<file path="src/rtl/mc_controller.sv">
// Multicycle RV32I control FSM: sequences the shared datapath, runs the
// memory request/ready handshake, counts retirements and traps illegal ops.
module mc_controller #(
    parameter int INSTRET_W = 32
) (
    input  logic                 clk,
    input  logic                 rst,
    input  logic [6:0]           op,
    input  logic [2:0]           funct3,
    input  logic                 zero,
    input  logic                 lt,
    input  logic                 ltu,
    input  logic                 mem_ready,
    output logic                 mem_req,
    output logic                 mem_write,
    output logic                 adr_src,
    output logic                 ir_write,
    output logic                 pc_write,
    output logic                 reg_write,
    output logic [1:0]           alu_src_a,
    output logic [1:0]           alu_src_b,
    output logic [1:0]           alu_op,
    output logic [1:0]           result_src,
    output logic [2:0]           imm_src,
    output logic                 illegal,
    output logic [INSTRET_W-1:0] instret
);
    localparam logic [6:0] OP_LOAD   = 7'b0000011;
    localparam logic [6:0] OP_STORE  = 7'b0100011;
    localparam logic [6:0] OP_OP     = 7'b0110011;
    localparam logic [6:0] OP_IMM    = 7'b0010011;
    localparam logic [6:0] OP_BRANCH = 7'b1100011;
    localparam logic [6:0] OP_JAL    = 7'b1101111;
    localparam logic [6:0] OP_JALR   = 7'b1100111;
    localparam logic [6:0] OP_LUI    = 7'b0110111;
    localparam logic [6:0] OP_AUIPC  = 7'b0010111;

    typedef enum logic [3:0] {
        S_FETCH, S_DECODE, S_MEMADR, S_MEMREAD,
        S_MEMWB, S_MEMWRITE, S_EXECR, S_EXECI,
        S_ALUWB, S_BRANCH, S_JAL, S_JALR,
        S_JALRPC, S_LUI, S_AUIPC, S_TRAP
    } state_t;

    state_t state, state_n;
    logic   retire;
    logic   taken;

    always_ff @(posedge clk or posedge rst) begin
        if (rst) begin
            state   <= S_FETCH;
            instret <= '0;
        end else begin
            state <= state_n;
            if (retire)
                instret <= instret + {{(INSTRET_W-1){1'b0}}, 1'b1};
        end
    end

    always_comb begin
        imm_src = 3'b000;
        case (op)
            OP_LOAD, OP_IMM, OP_JALR: imm_src = 3'b000;
            OP_STORE:                 imm_src = 3'b001;
            OP_BRANCH:                imm_src = 3'b010;
            OP_JAL:                   imm_src = 3'b011;
            OP_LUI, OP_AUIPC:         imm_src = 3'b100;
            default:                  imm_src = 3'b000;
        endcase
    end

    // funct3 010/011 are not valid branches; treat as not taken
    always_comb begin
        taken = 1'b0;
        case (funct3)
            3'b000:  taken = zero;
            3'b001:  taken = ~zero;
            3'b100:  taken = lt;
            3'b101:  taken = ~lt;
            3'b110:  taken = ltu;
            3'b111:  taken = ~ltu;
            default: taken = 1'b0;
        endcase
    end

    always_comb begin
        state_n    = state;
        retire     = 1'b0;
        mem_req    = 1'b0;
        mem_write  = 1'b0;
        adr_src    = 1'b0;
        ir_write   = 1'b0;
        pc_write   = 1'b0;
        reg_write  = 1'b0;
        alu_src_a  = 2'b00;
        alu_src_b  = 2'b00;
        alu_op     = 2'b00;
        result_src = 2'b00;
        illegal    = 1'b0;
        case (state)
            S_FETCH: begin
                mem_req    = 1'b1;
                alu_src_b  = 2'b10;
                result_src = 2'b10;
                if (mem_ready) begin
                    ir_write = 1'b1;
                    pc_write = 1'b1;
                    state_n  = S_DECODE;
                end
            end
            S_DECODE: begin
                alu_src_a = 2'b01;
                alu_src_b = 2'b01;
                case (op)
                    OP_LOAD, OP_STORE: state_n = S_MEMADR;
                    OP_OP:             state_n = S_EXECR;
                    OP_IMM:            state_n = S_EXECI;
                    OP_BRANCH:         state_n = S_BRANCH;
                    OP_JAL:            state_n = S_JAL;
                    OP_JALR:           state_n = S_JALR;
                    OP_LUI:            state_n = S_LUI;
                    OP_AUIPC:          state_n = S_AUIPC;
                    default:           state_n = S_TRAP;
                endcase
            end
            S_MEMADR: begin
                alu_src_a = 2'b10;
                alu_src_b = 2'b01;
                state_n   = (op == OP_LOAD) ? S_MEMREAD : S_MEMWRITE;
            end
            S_MEMREAD: begin
                mem_req = 1'b1;
                adr_src = 1'b1;
                if (mem_ready)
                    state_n = S_MEMWB;
            end
            S_MEMWB: begin
                result_src = 2'b01;
                reg_write  = 1'b1;
                state_n    = S_FETCH;
                retire     = 1'b1;
            end
            S_MEMWRITE: begin
                mem_req   = 1'b1;
                mem_write = 1'b1;
                adr_src   = 1'b1;
                if (mem_ready) begin
                    state_n = S_FETCH;
                    retire  = 1'b1;
                end
            end
            S_EXECR: begin
                alu_src_a = 2'b10;
                alu_op    = 2'b10;
                state_n   = S_ALUWB;
            end
            S_EXECI: begin
                alu_src_a = 2'b10;
                alu_src_b = 2'b01;
                alu_op    = 2'b10;
                state_n   = S_ALUWB;
            end
            S_ALUWB: begin
                reg_write = 1'b1;
                state_n   = S_FETCH;
                retire    = 1'b1;
            end
            S_BRANCH: begin
                alu_src_a = 2'b10;
                alu_op    = 2'b01;
                pc_write  = taken;
                state_n   = S_FETCH;
                retire    = 1'b1;
            end
            S_JAL, S_JALRPC: begin
                alu_src_a = 2'b01;
                alu_src_b = 2'b10;
                pc_write  = 1'b1;
                state_n   = S_ALUWB;
            end
            S_JALR: begin
                alu_src_a = 2'b10;
                alu_src_b = 2'b01;
                state_n   = S_JALRPC;
            end
            S_LUI: begin
                alu_src_a = 2'b11;
                alu_src_b = 2'b01;
                state_n   = S_ALUWB;
            end
            S_AUIPC: begin
                alu_src_a = 2'b01;
                alu_src_b = 2'b01;
                state_n   = S_ALUWB;
            end
            S_TRAP: begin
                illegal = 1'b1;
            end
            default: state_n = S_FETCH;
        endcase
    end
endmodule
</file>
<file path="config.mk">
export PLATFORM = ihp-sg13g2
export DESIGN_NAME = mc_controller
export DESIGN_NICKNAME = d
export VERILOG_FILES = /design/src/rtl/mc_controller.sv
export SDC_FILE = /design/constraint.sdc
export NUM_CORES = 1
export LEC_CHECK = 0
export ABC_AREA = 1
export CAP_MARGIN = 30
export CORE_MARGIN = 25
export CORE_UTILIZATION = 55
export DETAILED_ROUTE_END_ITERATION = 8
export DONT_BUFFER_PORTS = 1
export PLACE_DENSITY = 0.76
export SLEW_MARGIN = 10
export SYNTH_ARGS = -nofsm -noshare
export SYNTH_HDL_FRONTEND = slang
export SYNTH_SLANG_ARGS = --single-unit
</file>
<file path="constraint.sdc">
create_clock -name clk -period 2.81 [get_ports clk]
set_clock_uncertainty 0.15 [all_clocks]
set_input_delay 0 -clock clk [delete_from_list [all_inputs] [get_ports clk]]
set_output_delay 0 -clock clk [all_outputs]
set_load 0.005 [all_outputs]
</file>
==> impl_results.md, run 1 <==
- Yosys top cell area share: between 40 and 50%
- Clk pwr share: 16.8%
- Critical path class: in2reg
- Max-fanout violation count: 0
- Synthesis Warnings: 1
- Post-synthesis sequential area ratio: between 40% and 50%
- Cell area after synthesis: between 3000 and 4000 um2
- CTS HTree Levels: 3
- Gates resized, CTS repair: 0
- Hold Path Class: in2out
- GPL Wtd Cong: around 0.52
- Crit. Startpoint: op[2]
- # Taps: 0
- Setup ws final: ~0.73 ns
- Clock slew seen by the registers of the worst setup and hold paths: ~0.040 ns
- Fraction of layout cells with a size suffix above 1: 7.37%
- Gr usage total: approximately 5.5%
- Finished Layout Cells: approximately 290
- Tmin final: approximately 2.1 ns
- Routed vias: between 1500 and 2000
- IO Count: 66
- Number of instances in the placed design: about 260
- Standard-cell rows: 21
- Metal3 Routed Length: around 2.9 mm
- Die span in y: 132 um
- Sw Ratio: 25.9%
- Crit path cell chain: dlygate4sd3_1 -> nor3_1 -> dlygate4sd3_1 -> nand3_1 -> dlygate4sd3_1 -> nor2_1 -> a21oi_1 -> dlygate4sd3_1 -> nand2_1
- RSZ-0062 raised after global routing: no
- Drt initial violations: 52
- Synth top area cells: dfrbpq_1, nand2_1, inv_1
- CTS Root Cell: buf_4
- Pre-CTS setup slack: approximately 1.3 ns
- Number of synthesized register bits: 36
- Worst hold slack: between 0.02 and 0.03 ns
- Pwr dens: about 350 nW/um2
- Crit path largest cell delay: 0.43 ns
- Final Hold Fails: 0
- Hold_sp: op[1]
- Syn Nets: 270
- Area grow syn2layout: 10.5%
- Slew @ Worst Pin: approximately 0.21 ns
- Cells after Synth: 254
- R2R Path Start: state[2]
- Skew-Pair Late Insertion Delay: between 0.2 and 0.25 ns
- Mean Syn Cell Area: between 10 and 15 um2
- Max cap viols: 0
- WP data required: 2.76 ns
- Vias in the first global route: about 1600
- Rel. slew slack: 91.5%
- Crit-path most repeated cell: dlygate4sd3_1
- Core area: between 6000 and 7000 um2
- CP Max Fanout: 2
- CTS tree: built
- Maximum clock path buffer count: 2
- Worst vdd ir: 3300 uV
- Metal2 Routed Length: about 3.7 mm
- Pint: roughly 1.0 mW
- Dpl cell area: ~3700 um2
- DRC viols: 0
- Post-synth top area cell: dfrbpq_1
- Largest net degree at the start of global routing: 9
- CP delay by family, top: buffers and inverters
- WL final: ~6.8 mm
- Gr ovfl total: 0
- Antenna Nets Post-Route: 0
- First-pass GRT wire length: approximately 11 mm
- Setup TNS: 0 ns
- Nets: roughly 300
- Buffers on Ports: 0
- Leakage power: roughly 170 nW
- Drt via density: 5.64
- Layout Utilization: 63.2%
- Worst setup EP type: flip-flop
- Fmax: about 0.48 GHz
- CP Launch Type: primary input
- Drt wl/cell: around 24 um
- Sw Pwr: 0.366 mW
- Pre-Repair DR Iteration Count: 4
- Antenna violations before repair: 0
- Flop pwr share: 59.5%
- Initial core utilization: approximately 57%
- Detailed Place HPWL: around 5.5 mm
- Metal4 wire length: 106 um
- Overall die area: between 15000 and 20000 um2
- Gate power share: between 20% and 30%
- Status: completed
- Setup violators final: 0
- Bufs and invs on worst path: 4
- Final instance area: about 4000 um2
- TritonCTS Sinks: 36
- Max-slew violations: 0
- ANT cells: 0
- Total power: approximately 1.4 mW
- Crit-path slowest cell: dlygate4sd3_1
- Worst EP arrival: between 2 and 2.5 ns
- Final critical-path share of the clock period: about 74%
- CTS buffer count: 9
- Chip Width: roughly 130 um
- Library cells used by synthesis: 25
## path summary, 6_finish.rpt
check,to,cells after the start,slack (ns)
worst min register to register,instret[31],1,0.15
max in group asynchronous,instret[9],4,1.76
worst min-delay path,imm_src[1],4,0.03
worst max-delay path,state[1],9,0.73
min in group asynchronous,instret[3],2,0.25
worst max register to register,state[2],8,1.11
## area by class of cell
| type | instances | area, um2 |
|---|---|---|
| clock inverters | 4 | 21.8 |
| clock buffers | 9 | 131 |
| flip-flops and latches | 36 | 1760 |
| repair buffers | 19 | 256 |
| multi-input cells | 178 | 1650 |
| fillers | 340 | 2360 |
| inverters | 39 | 220 |
## flip-flops by register name (all words and copies together), names as in the netlist
register  cells
instret      32
state         4
## power groups by stage
stage          sequential (mW)  clock (mW)  combinational, mW
2_1_floorplan            0.832           0              0.251
3_3_place_gp             0.849           0              0.291
3_5_place_dp             0.852           0              0.293
4_1_cts                  0.844       0.241              0.334
5_1_grt                  0.851       0.261              0.377
6_report                 0.840       0.237              0.335
## cells in the final DEF (no fill, tap or decap), types with 2 or more instances in the layout
cell type,synthesis,layout
a21o_1,2,2
nor2b_1,12,12
nand2b_1,7,7
buf_1,0,6
xor2_1,8,8
buf_4,0,9
a21oi_1,16,16
nand2_2,2,2
o21ai_1,8,8
dlygate4sd3_1,0,13
inv_1,37,41
dfrbpq_1,36,36
nor2_1,25,25
nor3_1,7,7
and3_1,2,2
nand2b_2,2,2
nand2_1,46,46
nor2_2,2,2
xnor2_1,12,12
nand3_1,20,20
nor2b_2,3,3
## layer usage
| metal | part of all wire, % | vias up | global-route usage, % |
|---|---|---|---|
| Metal2 | 55 | 685 | 14.1 |
| Metal5 | 0.37 | - | 0 |
| Metal1 | - | 886 | - |
| Metal4 | 1.6 | 3 | 0 |
| Metal3 | 43 | 33 | 8.59 |
## worst reg2reg max path, stage delays in order, from the launching register on
cell and delay (ns):
dfrbpq_1 0.25, nor2_1 0.14, nand2_1 0.11, nand3_1 0.18
a21oi_1 0.18, inv_1 0.07, nor2_1 0.08, a21oi_1 0.07
dlygate4sd3_1 0.37
## cells by family after synthesis
group	Yosys count	synth area share (%)
DFF	36	48.2
buffers and inverters	40	6.65
AOI/OAI and AO/OA	26	6.65
xor gates and xnor gates	20	7.94
and+or+nand+nor	132	30.6
## cells in the mapped netlist (all sizes together)
| master | instances |
|---|---|
| a21o | 2 |
| a21oi | 16 |
| and2 | 1 |
| and3 | 2 |
| buf | 1 |
| dfrbpq | 36 |
| inv | 39 |
| nand2 | 48 |
| nand2b | 9 |
| nand3 | 20 |
| nand3b | 1 |
| nand4 | 1 |
| nor2 | 27 |
| nor2b | 15 |
| nor3 | 8 |
| o21ai | 8 |
| xnor2 | 12 |
| xor2 | 8 |
## what timing repair did
action / in CTS / in global routing
hold endpoints to repair: 11 / 0
setup buffers: 0 / 0
setup endpoints to repair: 0 / 0
hold buffers: 13 / 0
Note: power is estimated with default switching activity, not from simulation.
==> run 2, diff against run 1 <==
--- a/config.mk
+++ b/config.mk
@@ -5,7 +5,7 @@
 export SDC_FILE = /design/constraint.sdc
 export NUM_CORES = 1
 export LEC_CHECK = 0
-export ABC_AREA = 1
+export ABC_AREA = 0
 export CAP_MARGIN = 30
 export CORE_MARGIN = 25
 export CORE_UTILIZATION = 55
==> constraint.sdc (replaced) <==
create_clock -name clk -period 2 [get_ports clk]
set_clock_uncertainty 0.15 [all_clocks]
set_input_delay 0 -clock clk [delete_from_list [all_inputs] [get_ports clk]]
set_output_delay 0 -clock clk [all_outputs]
set_load 0.005 [all_outputs]
==> impl_results.md, run 2 <==
- Final Hold Fails: 0 (unchanged)
- Top cells by count, synth: dfrbpq_1, xnor2_1, nand2_1, nor2_1, nand3_1
- Nets: 274 (-8.4%)
- Synthesis Warnings: 1 (unchanged)
- Max-fanout violation count: 0 (unchanged)
- IO Count: 66 (unchanged)
- Buffers on Ports: 0 (unchanged)
- CTS Root Cell: buf_4
- Max cap viols: 0 (unchanged)
- Pwr dens: 512 nW/um2 (+47%)
- Setup violators final: 0 (unchanged)
- Cells after Synth: 226 (-11%)
- Max FFs per register: 32 (unchanged)
- Setup ws final: 0.254 ns (-0.478 ns)
- Clk pwr share: 15.4% (-1.4 points)
- Simple-gate area share of the yosys netlist: 28.4% (-2.1 points)
- Pre-CTS setup slack: 0.373 ns (-0.881 ns)
- Worst R2R End: state[2]
- GPL Wtd Cong: 0.531 (+2.7%)
- # hold bufs at CTS: 14 (+1)
- Gr usage total: 5.79% (+0.28 points)
- Leading cell type in the layout, fill and taps excluded: dfrbpq_1
- Slew @ Worst Pin: 0.365 ns (+0.151 ns)
- Critical path class: in2reg
- Bufs and invs on worst path: 3 (-1)
- Levels on crit path: 7 (-2)
- WP data required: 1.96 ns (-0.80 ns)
- WL final: 7.26 mm (+7.2%)
- Antenna Nets Post-Route: 0 (unchanged)
- CTS HTree Levels: 3 (unchanged)
- Pre-Repair DR Iteration Count: 4 (unchanged)
- Setup TNS: 0 ns (unchanged)
- Crit path cell chain: dlygate4sd3_1 -> or3_1 -> nor4_1 -> dlygate4sd3_1 -> nand3_1 -> o21ai_1 -> dlygate4sd3_1
- Sw Pwr: 0.591 mW (+61%)
- R2R Path Start: state[0]
- Drt via density: 6.38 (+13%)
- CP Launch Type: primary input
- Initial core utilization: 57.8% (+0.70 points)
- Fmax: 0.573 GHz
- Worst EP arrival: 1.70 ns (-0.33 ns)
- Post-synth top area cell: dfrbpq_1
- Sw Ratio: 27.6% (+1.7 points)
- Rel. slew slack: 85.4% (-6.0 points)
- ANT cells: 0 (unchanged)
- End point of the critical path: state[1]
- Chip Width: 133 um (+0.93%)
- Final critical-path share of the clock period: about 87%
- Post-synthesis sequential area ratio: 46.8% (-1.4 points)
- Most frequent cells in the layout: dfrbpq_1, xnor2_1, nand2_1
- Vias in the first global route: 1601 (-2.1%)
- Layout fillers: 326 (-4.1%)
- Largest net degree at the start of global routing: 9 (unchanged)
- DRC viols: 0 (unchanged)
- Biggest regs: instret: 32 flops, state: 4 flops
- Drt initial violations: 143 (+180%)
- Core area: 6520 um2 (+1.8%)
- Gate power share: 28.2% (+4.5 points)
- Crit. Startpoint: op[2]
- Drt wl/cell: 27.9 um (+17%)
- First-pass GRT wire length: 11.2 mm (+5.1%)
- CTS tree: built
- Compound-Gate Fraction of Synth Area: 6.26% (-0.39 points)
- Leakage power: 167 nW (+1.2%)
- Area grow syn2layout: 10.9%
- Standard-cell rows: 21 (unchanged)
- Skew-Pair Late Insertion Delay: 0.22 ns (about the same)
- Worst setup EP type: flip-flop
- Die span in y: 133 um (+0.93%)
- Syn Nets: 242 (-10%)
- Antenna violations before repair: 0 (unchanged)
- Cell area after synthesis: 3770 um2 (+3.0%)
- Mux cell area share after synthesis: 1.44% (+1.4 points)
- Tmin final: roughly 1.7 ns
- CTS buffer count: 9 (unchanged)
- Worst R2R Setup Slack: 0.35 ns (-0.76 ns)
- Synth top area cells: dfrbpq_1, xnor2_1, nand2_1
- Pint: 1.55 mW (+48%)
- TritonCTS Sinks: 36 (unchanged)
- Mean Syn Cell Area: 16.7 um2 (+16%)
- RSZ-0062 raised after global routing: no
- Hold Path Class: in2out
- Max-slew violations: 0 (unchanged)
- Maximum clock path buffer count: 2 (unchanged)
- Worst vdd ir: 5070 uV (+54%)
- Fraction of layout cells with a size suffix above 1: 6.15% (-1.2 points)
- Gates resized, CTS repair: 0 (unchanged)
- Clock slew seen by the registers of the worst setup and hold paths: 0.04 ns (about the same)
- Post-synthesis xor/xnor area fraction: 14.3% (+6.3 points)
- Crit-path slowest cell: dlygate4sd3_1
- Register-to-Register Path Depth: 8 (unchanged)
- Worst hold slack: 0.00677 ns (-0.0222 ns)
- Finished Layout Cells: 260 (-8.8%)
- Reg with most FFs: instret
- Routed vias: 1660 (+3.3%)
- Number of instances in the placed design: 233 (-10%)
- Crit-path most repeated cell: dlygate4sd3_1
- Number of synthesized register bits: 36 (unchanged)
- CP delay by family, top: buffers and inverters
- Gr ovfl total: 0 (unchanged)
- Library cells used by synthesis: 31 (+24%)
- Hold_sp: op[3]
- Post-CTS Setup Inserts: 0 (unchanged)
- Status: completed
- Detailed Place HPWL: 5.71 mm (+4.1%)
- Post-synth top flop: dfrbpq_1
- Yosys top cell area share: 46.8% (-1.4 points)
- CP Max Fanout: 5 (+3)
- Crit path largest cell delay: 0.43 ns (about the same)
- # Taps: 0 (unchanged)
- Flop pwr share: 56.4% (-3.1 points)
- Overall die area: 17600 um2 (+1.9%)
- Main combinational cell family by area after synthesis: simple AND/OR/NAND/NOR gates
- Most frequent cell after synthesis: dfrbpq_1
## run 2: worst min path at each step
stage	endpoint	depth (start not counted)
global placement	imm_src[2]	1
CTS	imm_src[1]	2
global route	instret[1]	4
finish	imm_src[2]	2
detailed placement	imm_src[2]	1
floorplan	imm_src[2]	1
## run 2: power by group through the flow
| stage | combinational [mW] | clock (mW) | sequential, mW |
|---|---|---|---|
| final | 0.603 | 0.330 | 1.21 |
| after global routing | 0.681 | 0.375 | 1.22 |
| after CTS | 0.610 | 0.340 | 1.21 |
| after detailed placement | 0.553 | 0 | 1.22 |
| after global placement | 0.545 | 0 | 1.22 |
| after floorplan | 0.446 | 0 | 1.19 |
## run 2: cell type report
type                            count  area, um2  share of cell area (%)
Clock inverter                      4       21.8                   0.521
Timing Repair Buffer               27        325                    7.77
Inverter                            7       39.9                   0.955
Clock buffer                        9        131                    3.13
Multi-Input combinational cell    177       1900                    45.4
Sequential cell                    36       1760                    42.2
## run 2: stage by stage
step	total power [mW]	area [um2]	utilization, %
after floorplan	1.63	3770	-
after global placement	1.77	3800	58.3
after detailed placement	1.78	3800	58.3
after CTS	2.16	4180	64.1
after global routing	2.28	4180	64.1
final	2.14	4180	64.1
## run 2: metal layers
| layer | global-route usage, % | part of all wire [%] | wire (um) | vias to the layer above |
|---|---|---|---|---|
| Metal2 | 15.5 | 56 | 4040 | 746 |
| Metal4 | 0 | 1.6 | 119 | 0 |
| Metal5 | 0 | 0 | 0 | - |
| Metal1 | - | - | - | 886 |
| Metal3 | 8.48 | 43 | 3100 | 28 |
## run 2: cell families (layout without fill, tap and decap cells)
kind of cell | count (synthesis) | in the layout
simple gates | 114 | 114
compound gates | 23 | 23
flops | 36 | 36
buf+inv | 13 | 47
mux | 3 | 3
xor+xnor | 37 | 37
